**src/rtl/comparator_bank_if.sv**
```systemverilog
// Control, trip-time write and comparator output bundle for comparator_bank.
interface comparator_bank_if #(
    parameter int N_CH  = 4,
    parameter int CH_W  = 2,
    parameter int CNT_W = 16
);
    logic             start;
    logic             stop;
    logic             mode;
    logic             wr_en;
    logic [CH_W-1:0]  wr_ch;
    logic [CNT_W-1:0] wr_data;
    logic [N_CH-1:0]  comp;
    logic [N_CH-1:0]  fall;
    logic             period_start;
    logic             busy;

    modport master (
        output start, stop, mode,
        output wr_en, wr_ch, wr_data,
        input  comp, fall, period_start, busy
    );

    modport slave (
        input  start, stop, mode,
        input  wr_en, wr_ch, wr_data,
        output comp, fall, period_start, busy
    );
endinterface

```
**src/rtl/comparator_bank.sv**
```systemverilog
// Multi-channel clocked comparator emulator with programmable trip
// times, periodic/one-shot runs and optional chatter after each fall.
module comparator_bank #(
    parameter int N_CH           = 4,
    parameter int CH_W           = 2,
    parameter int CNT_W          = 16,
    parameter int PERIOD         = 1000,
    parameter int DEFAULT_T_STOP = 10,
    parameter int GLITCH         = 0
) (
    input logic               clk,
    input logic               reset,
    comparator_bank_if.slave  bus
);
    typedef enum logic {IDLE, RUN} state_t;

    localparam logic [CNT_W-1:0] LAST  = CNT_W'(PERIOD - 1);
    localparam logic [CNT_W-1:0] T_RST = CNT_W'(DEFAULT_T_STOP);
    localparam logic [CNT_W:0]   CHAT  = (CNT_W + 1)'(2 * GLITCH);

    state_t           state;
    state_t           state_n;
    logic [CNT_W-1:0] count;
    logic [CNT_W-1:0] count_n;
    logic             mode_q;
    logic             mode_n;
    logic             load;

    logic [CNT_W-1:0] pending   [N_CH];
    logic [CNT_W-1:0] pending_n [N_CH];
    logic [CNT_W-1:0] active    [N_CH];
    logic [CNT_W-1:0] active_n  [N_CH];

    logic [N_CH-1:0]  comp_q;
    logic [N_CH-1:0]  comp_n;
    logic [N_CH-1:0]  fall_q;
    logic [N_CH-1:0]  fall_n;
    logic             ps_q;
    logic             busy_q;

    always_comb begin
        for (int i = 0; i < N_CH; i++) begin
            pending_n[i] = pending[i];
            if (bus.wr_en && bus.wr_ch == CH_W'(i))
                pending_n[i] = bus.wr_data;
        end
    end

    always_comb begin
        state_n = state;
        count_n = count;
        mode_n  = mode_q;
        load    = 1'b0;
        unique case (state)
            IDLE: begin
                if (bus.start && !bus.stop) begin
                    state_n = RUN;
                    count_n = '0;
                    mode_n  = bus.mode;
                    load    = 1'b1;
                end
            end
            RUN: begin
                if (bus.stop) begin
                    state_n = IDLE;
                    count_n = '0;
                end else if (count == LAST) begin
                    count_n = '0;
                    if (mode_q)
                        state_n = IDLE;
                    else
                        load = 1'b1;
                end else begin
                    count_n = count + 1'b1;
                end
            end
            default: begin
                state_n = IDLE;
                count_n = '0;
            end
        endcase
    end

    // Outputs are computed from next-cycle values so they line up with count.
    always_comb begin
        for (int i = 0; i < N_CH; i++) begin
            active_n[i] = load ? pending_n[i] : active[i];
            comp_n[i]   = 1'b0;
            fall_n[i]   = 1'b0;
            if (state_n == RUN) begin
                if (count_n < active_n[i]) begin
                    comp_n[i] = 1'b1;
                end else if (active_n[i] != '0 && active_n[i] <= LAST) begin
                    fall_n[i] = (count_n == active_n[i]);
                    if ({1'b0, count_n} < {1'b0, active_n[i]} + CHAT)
                        comp_n[i] = count_n[0] ^ active_n[i][0];
                end
            end
        end
    end

    always_ff @(posedge clk) begin
        if (reset) begin
            state  <= IDLE;
            count  <= '0;
            mode_q <= 1'b0;
            comp_q <= '0;
            fall_q <= '0;
            ps_q   <= 1'b0;
            busy_q <= 1'b0;
            for (int i = 0; i < N_CH; i++) begin
                pending[i] <= T_RST;
                active[i]  <= T_RST;
            end
        end else begin
            state  <= state_n;
            count  <= count_n;
            mode_q <= mode_n;
            comp_q <= comp_n;
            fall_q <= fall_n;
            ps_q   <= (state_n == RUN) && (count_n == '0);
            busy_q <= (state_n == RUN);
            for (int i = 0; i < N_CH; i++) begin
                pending[i] <= pending_n[i];
                active[i]  <= active_n[i];
            end
        end
    end

    assign bus.comp         = comp_q;
    assign bus.fall         = fall_q;
    assign bus.period_start = ps_q;
    assign bus.busy         = busy_q;
endmodule

```
**src/flat_wrapper.sv**
```systemverilog
// flat-port wrapper written by rule: the top's interface ports become plain ports
module comparator_bank_flat 
#(
    parameter int N_CH           = 4,
    parameter int CH_W           = 2,
    parameter int CNT_W          = 16,
    parameter int PERIOD         = 1000,
    parameter int DEFAULT_T_STOP = 10,
    parameter int GLITCH         = 0
)
  (clk, reset, bus_start, bus_stop, bus_mode, bus_wr_en, bus_wr_ch, bus_wr_data, bus_comp, bus_fall, bus_period_start, bus_busy);
  comparator_bank_if #(.N_CH(N_CH), .CH_W(CH_W), .CNT_W(CNT_W)) bus_i ();
  input logic clk;
  input logic reset;
  input wire logic [$bits(bus_i.start)-1:0] bus_start;
  input wire logic [$bits(bus_i.stop)-1:0] bus_stop;
  input wire logic [$bits(bus_i.mode)-1:0] bus_mode;
  input wire logic [$bits(bus_i.wr_en)-1:0] bus_wr_en;
  input wire logic [$bits(bus_i.wr_ch)-1:0] bus_wr_ch;
  input wire logic [$bits(bus_i.wr_data)-1:0] bus_wr_data;
  output wire logic [$bits(bus_i.comp)-1:0] bus_comp;
  output wire logic [$bits(bus_i.fall)-1:0] bus_fall;
  output wire logic [$bits(bus_i.period_start)-1:0] bus_period_start;
  output wire logic [$bits(bus_i.busy)-1:0] bus_busy;
  assign bus_i.start = bus_start;
  assign bus_i.stop = bus_stop;
  assign bus_i.mode = bus_mode;
  assign bus_i.wr_en = bus_wr_en;
  assign bus_i.wr_ch = bus_wr_ch;
  assign bus_i.wr_data = bus_wr_data;
  assign bus_comp = bus_i.comp;
  assign bus_fall = bus_i.fall;
  assign bus_period_start = bus_i.period_start;
  assign bus_busy = bus_i.busy;
  comparator_bank #(.N_CH(N_CH), .CH_W(CH_W), .CNT_W(CNT_W), .PERIOD(PERIOD), .DEFAULT_T_STOP(DEFAULT_T_STOP), .GLITCH(GLITCH)) u_core (.clk(clk), .reset(reset), .bus(bus_i));
endmodule
```
**config.mk**
```make
export PLATFORM = asap7
export DESIGN_NAME = comparator_bank_flat
export DESIGN_NICKNAME = d
export VERILOG_FILES = /design/src/rtl/comparator_bank_if.sv /design/src/rtl/comparator_bank.sv /design/src/flat_wrapper.sv
export SDC_FILE = /design/constraint.sdc
export NUM_CORES = 1
export LEC_CHECK = 0
export ABC_AREA = 0
export ABC_CLOCK_PERIOD_IN_PS = 640
export BUFFER_PORTS_ARGS = -buffer_cell BUFx2_ASAP7_75t_R
export CORE_ASPECT_RATIO = 0.75
export CORE_UTILIZATION = 55
export CORNER = TC
export DETAILED_ROUTE_END_ITERATION = 10
export GPL_TIMING_DRIVEN = 0
export PLACE_DENSITY = 0.83
export SYNTH_ARGS = -nofsm -noshare
export SYNTH_HDL_FRONTEND = slang
export SYNTH_SLANG_ARGS = --single-unit
```
**constraint.sdc**
```tcl
# times in ps, capacitances in fF
create_clock -name clk -period 640 [get_ports clk]
set_clock_uncertainty 10 [all_clocks]
set_input_delay 192 -clock clk [delete_from_list [all_inputs] [get_ports clk]]
set_output_delay 192 -clock clk [all_outputs]
set_load 2 [all_outputs]
```
==> impl_metrics.ini, run 1 <==
[synth]
yosys-top-cells-area = DFFHQNx1 (30%), AO21x1 (5.8%), OA21x2 (5.5%)
synth_largest_area_cell = DFFHQNx1
yosysSeqAreaShare_pct = 30.2
avgSynthCellArea_um2 = 0.125
synth-seq-cells = 155
yosysUniqueCellTypes = 40
ys.flop_type = DFFHQNx1
post-synth-top-area-fraction_pct = 30.2
synth.most_common_cell = DFFHQNx1
async_reset_ff_share_pct = 0
netlist_instances = 1197
synth_area_um2 = 150
ys.warnings.count = 1
ys_top_cells_by_count = DFFHQNx1 (155), AO21x1 (100), INVx1 (98)
synth.net_count = 1221

[cts]
ctsLongestPathBuffers = 2
path_clk_slew_ps = 16
clkLatencyLatePin_ps = 89
cts_setup_buffers = 0
cts_tree = built
numCtsBuffers = 17
cts_num_sinks = 155
ctsResizeCount = 0
holdBufCountCts = 0
root_buffer = BUFx4
htree_levels = 4

[layout]
layout-drive-gt1-share_pct = 38.7
n_antenna_cell = 0
syn2layout_area_growth_pct = 7.14
nNetsFinal = 1270
fin_util_pct = 60.2

[floorplan]
fp-row-count = 52
ioPinCount = 34
start_util_pct = 56.2
core_area_um2 = 267
die_height_um = 16.3
dieArea_um2 = 343
die_w_um = 21.1

[critical_path]
worstSetupPathType = in2reg
slowest_stage = BUFx2
critPathBufInv = 5
end_kind = flip-flop
cp.arrival_ps = 613
crit_fanout = 10
critPathMaxStageDelay_ps = 45
crit_top_cell = BUFx2
crit_chain = BUFx2 -> INVx1 -> AND3x1 -> BUFx2 -> AO21x1 -> BUFx2 -> BUFx2 -> AND3x1 -> AO21x1 -> XNOR2x2 -> OR4x1 -> NOR3x1 -> AND4x1
start_kind = input pin
cpLargestDelayFamily = simple AND/OR/NAND/NOR gates
crit_required_ps = 698

[placed_design]
place_ws_ps = 5.61
globalplace.congestion = 0.663
dp_hpwl_um = 2960
portBuffers = 30

[drt]
drc = 0
vias = 12100
routed_wl_um = 3920
post_drt_wl_per_cell_um = 2.88
postRouteAntennaNets = 0
drtIter0Drc = 268
viasPerCell = 8.86
drt_pass1_iterations = 4

[grt]
track_usage_pct = 13.7
grt_pass1_vias = 10100
grt_max_degree = 17
grt_first_pass_wirelength_um = 5710
grt_overflow = 0

[sta]
fin_ws_ps = 85.1
worst-slew-pin-transition_ps = 102
final_max_slew_viol_count = 0
final.setup.tns_ps = 0
setup_viol = 0
relSlewSlack_pct = 68.1
hold_viol_final = 0
fin_crit_ps = 555
max_freq_mhz = 1800
fin_crit_sh_pct = 86.7
rsz0062_at_grt = false

[min_path]
hold_path_class = reg2reg

[job]
maxCapViolations = 0

[power_and_ir_drop]
power_density_nw_per_um2 = 4550
p_leak_nw = 157
ir_drop_mv = 1.65

[run_status]
outcome = complete, no violations
-- worst reg2reg max path: stages, from the launching register on --
cell and delay, ps:
DFFHQNx1 73, OR4x2 68, NOR2x1 21, BUFx3 33, AO21x1 47, OA22x2 32
BUFx2 42, XNOR2x2 49, OR5x1 50, AO211x2 26, AO21x1 21, OA211x2 38
-- final timing paths --
kind / from / endpoint / slack (ps) / cells after the start
setup reg to reg: u_core.count[7] / u_core.bus.comp[0] / 124 / 11
hold reg to reg: u_core.pending[2][15] / u_core.pending[2][15] / 56 / 2
setup / recovery: bus_stop / u_core.bus.fall[2] / 85 / 13
hold / removal: u_core.pending[2][15] / u_core.pending[2][15] / 56 / 2
-- power by group --
part / switching (mW) / internal [mW] / total (mW) / leakage (nW)
clock network: 0.118 / 0.162 / 0.280 / 7.91
logic: 0.0821 / 0.0629 / 0.145 / 115
registers: 0.00364 / 0.302 / 0.305 / 34.2
-- final cells by class --
class                   instances  area, um2
plain buffers                  98       7.54
clock buffers                  25       4.90
clock inverters                 7      0.583
fillers                      1329        106
inverters                      99       4.34
multi-input cells             845       92.8
flip-flops and latches        155       45.2
well taps                     104       3.03
repair buffers                 30       2.19
-- through the flow --
step | std cells | cell area [um2] | power (mW) | hold WS, ps
floorplan | 1197 | 150 | 0.433 | 52.1
global placement | 1331 | 155 | 0.455 | 54.3
detailed placement | 1331 | 155 | 0.457 | 55.7
CTS | 1363 | 161 | 0.727 | 55.5
global route | 1363 | 161 | 0.743 | 58.0
finish | 1363 | 161 | 0.730 | 55.8
-- state kept, by name, indices dropped and copies added (netlist names) --
register                 cells
u_core.active               64
u_core.bus.comp              4
u_core.bus.fall              4
u_core.bus.period_start      1
u_core.count                16
u_core.mode_q                1
u_core.pending              64
u_core.state                 1
-- logic make-up (layout without fill, tap and decap cells) --
logic type                 Yosys count  after routing  synth area share, %
and+or+nand+nor                    436            436                 27.5
AOI/OAI and AO/OA                  354            354                 28.8
buffers and inverters              197            259                 7.93
DFF                                155            155                 30.2
xor gates and xnor gates            44             44                 4.71
adders and majority gates           11             11                0.963
-- per-layer routing --
layer  track usage (%)  vias to the layer above  wire length, um
M3                25.5                     1110             1780
M7                   0                        -                0
M1                   -                     4338                -
M2                34.2                     6549             1400
M5                2.55                        0               81
M6                   0                        0                0
M4                4.64                       81              661
-- placed cells by master, fill, tap and decap left out, types with 6 or more instances in the layout --
master / Yosys / routed
OR4x1: 48 / 48
AND2x2: 80 / 80
OR5x1: 8 / 8
NAND2x1: 33 / 33
NOR3x1: 8 / 8
XNOR2x2: 34 / 34
AO221x1: 6 / 6
INVx1: 98 / 98
XOR2x2: 10 / 10
OA211x2: 34 / 34
BUFx2: 87 / 120
AOI22x1: 7 / 7
OA31x2: 13 / 13
AND4x1: 52 / 52
BUFx10: 0 / 17
BUFx3: 6 / 6
NAND3x1: 7 / 7
NOR2x1: 78 / 78
AND3x1: 53 / 53
DFFHQNx1: 155 / 155
AO21x1: 100 / 100
AOI21x1: 29 / 29
MAJx2: 11 / 11
OAI21x1: 31 / 31
OR2x2: 24 / 24
AO211x2: 27 / 27
OA21x2: 81 / 81
OA22x2: 7 / 7
OR3x1: 37 / 37
Note: power is estimated with default switching activity, not from simulation.
==> run 2, diff against run 1 <==
- BUFFER_PORTS_ARGS: -buffer_cell BUFx2_ASAP7_75t_R -> default
- DONT_BUFFER_PORTS: default -> 1
- PLACE_DENSITY: 0.83 -> 0.82
- RECOVER_POWER: default -> 100
==> impl_metrics.ini, run 2 (synthesis results as in run 1) <==
[grt]
grt_pass1_vias = 9927
grt_overflow = 0
track_usage_pct = 13.6
grt_max_degree = 17
grt_first_pass_wirelength_um = 5690

[cts]
numCtsBuffers = 17
ctsResizeCount = 0
holdBufCountCts = 0
root_buffer = BUFx4
cts_setup_buffers = 0
clkLatencyLatePin_ps = 88
ctsLongestPathBuffers = 2
path_clk_slew_ps = 18
cts_num_sinks = 155
htree_levels = 4
cts_tree = built

[drt]
drtIter0Drc = 340
routed-wl-m4_um = 703
drc = 0
routed_wl_um = 3880
viasPerCell = 8.86
vias = 11800
wl_m2_um = 1350
wl_m3_um = 1720
post_drt_wl_per_cell_um = 2.91
drt_pass1_iterations = 4
postRouteAntennaNets = 0

[critical_path]
crit_required_ps = 714
end_kind = flip-flop
crit_fanout = 10
cp.arrival_ps = 618
worstSetupPathType = reg2reg
start_kind = flip-flop

[power_and_ir_drop]
power_density_nw_per_um2 = 4620
p_sw_share_pct = 27.3
power_uw = 733
comb_power_share_pct = 19.1
p_seq_share_pct = 41.7
p_leak_nw = 154
clkPwrFrac_pct = 39.2
internal_power_uw = 532
switchingPower_uw = 200
ir_drop_mv = 2.02

[sta]
fin_crit_sh_pct = 85.0
hold_viol_final = 0
max_freq_mhz = 1840
relSlewSlack_pct = 68.2
worst-slew-pin-transition_ps = 102
rsz0062_at_grt = false
setup_viol = 0
fin_crit_ps = 544
final_max_slew_viol_count = 0
final.setup.tns_ps = 0

[layout]
final_common_cell = DFFHQNx1
nNetsFinal = 1240
largestRegisters = u_core.active: 64 flops, u_core.pending: 64 flops, u_core.count: 16 flops
syn2layout_area_growth_pct = 5.79
n_antenna_cell = 0
layout-drive-gt1-share_pct = 37.1
n_fill_cell = 1334
final_cell_mix = DFFHQNx1 (155), AO21x1 (100), INVx1 (99)

[min_path]
hold_path_class = reg2reg

[floorplan]
start_util_pct = 56.2
die_w_um = 21.1
core_area_um2 = 267
ioPinCount = 34
dieArea_um2 = 343
die_height_um = 16.3
fp-row-count = 52

[job]
maxCapViolations = 0

[placed_design]
portBuffers = 0
globalplace.congestion = 0.660
dp_hpwl_um = 2950

[run_status]
outcome = complete, no violations
run 2: metrics by stage:
| stage | setup WS (ps) | std cells | utilization (%) | hold slack (ps) | area [um2] |
|---|---|---|---|---|---|
| floorplan | 65.3 | 1197 | - | 52.1 | 150 |
| global placement | 29.6 | 1301 | 57.3 | 54.2 | 153 |
| detailed placement | 31.5 | 1301 | 57.3 | 55.0 | 153 |
| CTS | 113 | 1332 | 59.5 | 55.2 | 159 |
| global route | 86.6 | 1332 | 59.4 | 57.1 | 159 |
| finish | 96.1 | 1332 | 59.4 | 55.7 | 159 |
run 2: layout make-up:
type / instances / area [um2] / share of cell area [%]
plain buffers: 98 / 7.36 / 4.64
inverters: 99 / 4.33 / 2.73
clock buffers: 25 / 5.12 / 3.23
flip-flops and latches: 155 / 45.2 / 28.5
well taps: 104 / 3.03 / 1.91
multi-input cells: 845 / 92.8 / 58.5
clock inverters: 6 / 0.714 / 0.451
run 2: worst paths after layout:
kind                            cells past startpoint            startpoint  slack [ps]                   end
worst min register to register                      2  u_core.pending[1][9]          56  u_core.pending[1][9]
worst min-delay path                                2  u_core.pending[1][9]          56  u_core.pending[1][9]
worst max register to register                     12       u_core.count[1]          96    u_core.bus.comp[0]
worst max-delay path                               12       u_core.count[1]          96    u_core.bus.comp[0]
run 2: power groups by stage:
stage                     Sequential (mW)  Clock, mW  Combinational, mW
after floorplan                     0.314          0              0.119
after global placement              0.315          0              0.136
after detailed placement            0.315          0              0.137
after CTS                           0.306      0.286              0.138
after global routing                0.305      0.295              0.145
final                               0.305      0.287              0.140
run 2: critical path, cell delays in order, from the launching register on:
cell,delay [ps]
DFFHQNx1,72
OR4x1,43
BUFx2,31
NOR2x1,18
BUFx2,40
BUFx2,49
AOI221x1,36
OR3x1,60
AO22x1,37
OR4x1,50
AO211x2,29
AO21x1,22
OA211x2,38
run 2: metal layers:
metal,track usage (%),part of all wire (%),vias to the layer above
M1,-,-,4277
M2,33.4,35,6288
M3,24.9,44,1142
M4,5.87,18,95
M5,2.72,2.7,0
M6,0,0,0
M7,0,0,-
==> run 3, diff against run 2 <==
- ABC_AREA: 0 -> 1
- ABC_CLOCK_PERIOD_IN_PS: 640 -> 450
- PLACE_DENSITY: 0.82 -> 0.85
- clock period: 640 -> 450 ps (I/O delays scaled with it)
==> impl_metrics.ini, run 3 <==
[critical_path]
timing.rr.start = u_core.count[1]
slowest_stage = BUFx2
critPathBufInv = 5
end_kind = flip-flop
cpLargestDelayFamily = buffers and inverters
r2r_slack_ps = 5
crit_chain = BUFx2 -> INVx1 -> NOR2x1 -> BUFx6f -> BUFx2 -> OAI21x1 -> INVx1 -> OAI21x1 -> NAND2x1 -> NAND2x1 -> NOR2x1 -> NAND2x1 -> NOR2x1 -> AOI211x1
critPathMaxStageDelay_ps = 40
cp.arrival_ps = 501
worstSetupPathType = in2reg
worstRegToRegCells = 17
start_kind = input pin
crit_required_ps = 503
crit_fanout = 10
r2r-end = u_core.bus.fall[1]

[synth]
synth-seq-cells = 155
ys.warnings.count = 1
synth.net_count = 1423
avgSynthCellArea_um2 = 0.115
synth.most_common_cell = NOR2x1
yosysUniqueCellTypes = 31
synth_area_um2 = 160
ys_top_cells_by_count = NOR2x1 (283), NAND2x1 (239), DFFHQNx1 (155)
yosysSeqAreaShare_pct = 28.2
yosys-top-cells-area = DFFHQNx1 (28%), NOR2x1 (15%), NAND2x1 (13%)
synth_largest_area_cell = DFFHQNx1
ys.flop_type = DFFHQNx1
netlist_instances = 1399
async_reset_ff_share_pct = 0
post-synth-top-area-fraction_pct = 28.2

[placed_design]
dp_hpwl_um = 3120
place_inst = 1507
globalplace.congestion = 0.619
portBuffers = 0
place_area_um2 = 165

[sta]
worst-slew-pin-transition_ps = 118
fin_crit_ps = 448
max_freq_mhz = 2230
final_max_slew_viol_count = 0
fin_crit_sh_pct = 99.6
relSlewSlack_pct = 63.1
hold_viol_final = 0
final.setup.tns_ps = 0
holdWs_ps = 52.2
setup_viol = 0

[floorplan]
ioPinCount = 34
core_area_um2 = 287
fp-row-count = 54
start_util_pct = 56.0
dieArea_um2 = 365
die_height_um = 16.8
die_w_um = 21.7

[drt]
drtIter0Drc = 140
postRouteAntennaNets = 0
drt_pass1_iterations = 4
routed-wl-m4_um = 735
wl_m3_um = 1940
post_drt_wl_per_cell_um = 2.61
viasPerCell = 7.64
drc = 0
vias = 12200
routed_wl_um = 4170
wl_m2_um = 1400

[layout]
layout-drive-gt1-share_pct = 23.1
design_area_um2 = 178
n_antenna_cell = 0
largestRegisters = u_core.active: 64 flops, u_core.pending: 64 flops, u_core.count: 16 flops
fin_cells = 1597
n_fill_cell = 1378
syn2layout_area_growth_pct = 11.0
final_cell_mix = NOR2x1 (276), NAND2x1 (226), DFFHQNx1 (154)
fin_util_pct = 62.1
register_area_um2 = 45.2
final_common_cell = NOR2x1
multiInputGateArea_um2 = 105
nNetsFinal = 1500

[cts]
path_clk_slew_ps = 18
htree_levels = 4
clkLatencyLatePin_ps = 91
ctsLongestPathBuffers = 2
numCtsBuffers = 17
holdBufCountCts = 0
cts_num_sinks = 155
cts_tree = built
root_buffer = BUFx4

[grt]
grt_overflow = 0
grt_first_pass_wirelength_um = 5880
track_usage_pct = 13.3
grt_pass1_vias = 10400
grt_max_degree = 17

[job]
maxCapViolations = 0

[min_path]
min_from = bus_wr_data[1]
holdPathStages = 3
hold_path_class = in2reg
hold_end = u_core.pending[2][1]

[power_and_ir_drop]
ir_drop_mv = 2.89
power_density_nw_per_um2 = 6040
p_leak_nw = 179

[run_status]
outcome = complete, no violations
## run 3: cell count changes after synthesis, sizes merged, moves of 34 or more
cell	delta
NAND2	+209
OAI21	+116
AND4	-51
AOI21	+56
OA211	-34
OA21	-59
INV	+44
AO21	-57
OR4	-47
NOR2	+208
## run 3: metrics by stage
step | setup slack [ps] | total power, mW
global route | -4.46 | 1.09
detailed placement | -58.4 | 0.648
floorplan | -1.40 | 0.619
global placement | -55.9 | 0.645
CTS | 0.147 | 1.05
finish | 1.87 | 1.08
## run 3: per-layer routing
layer | share of wire, % | track usage [%]
M4 | 18 | 4.55
M6 | 0.048 | 0
M7 | 0 | 0
M2 | 34 | 31.8
M3 | 47 | 26.3
M5 | 2.0 | 2.07
## run 3: cells by family (layout without fill, tap and decap cells)
family,Yosys count,in the layout,synth area share [%]
buffers and inverters,209,298,7.37
AO/OA/AOI/OAI,307,307,21.7
XOR/XNOR,21,21,2.10
flip-flops,155,155,28.2
AND/OR/NAND/NOR,707,708,40.7
## run 3: layout make-up
cell class / count / area share [%]
inverters: 143 / 3.78
clock inverters: 10 / 0.835
flip-flops and latches: 155 / 25.4
repair buffers: 57 / 2.99
clock buffers: 22 / 2.68
plain buffers: 66 / 3.65
well taps: 108 / 1.77
multi-input cells: 1036 / 58.9
## run 3: how the worst max path moves through the flow
stage,slack (ps),end,from,cells past startpoint
6_report,2,u_core.bus.comp[3],bus_wr_ch[0],14
5_1_grt,-4,u_core.bus.comp[2],bus_wr_ch[0],14
4_1_cts,0.1,u_core.bus.fall[1],u_core.count[4],13
3_5_place_dp,-58,u_core.bus.fall[1],bus_start,15
3_3_place_gp,-56,u_core.bus.fall[3],bus_stop,16
2_1_floorplan,-1,u_core.bus.fall[0],bus_wr_ch[0],14
## run 3: tightest hold or removal path, cell delays in order
cell     delay (ps)
INVx1             5
AO21x1           19
NAND2x1           8
## run 3: timing repair
action                                  in CTS  in global routing
setup buffers                                4                 50
pin swaps                                    1                 33
gates cloned                                 0                  4
endpoints found under the setup margin       8                  8
gates resized for setup                      2                 46
## run 3: power by group
part | internal [mW] | switching, mW
registers | 0.428 | 0.00673
clock network | 0.237 | 0.184
logic | 0.0748 | 0.145
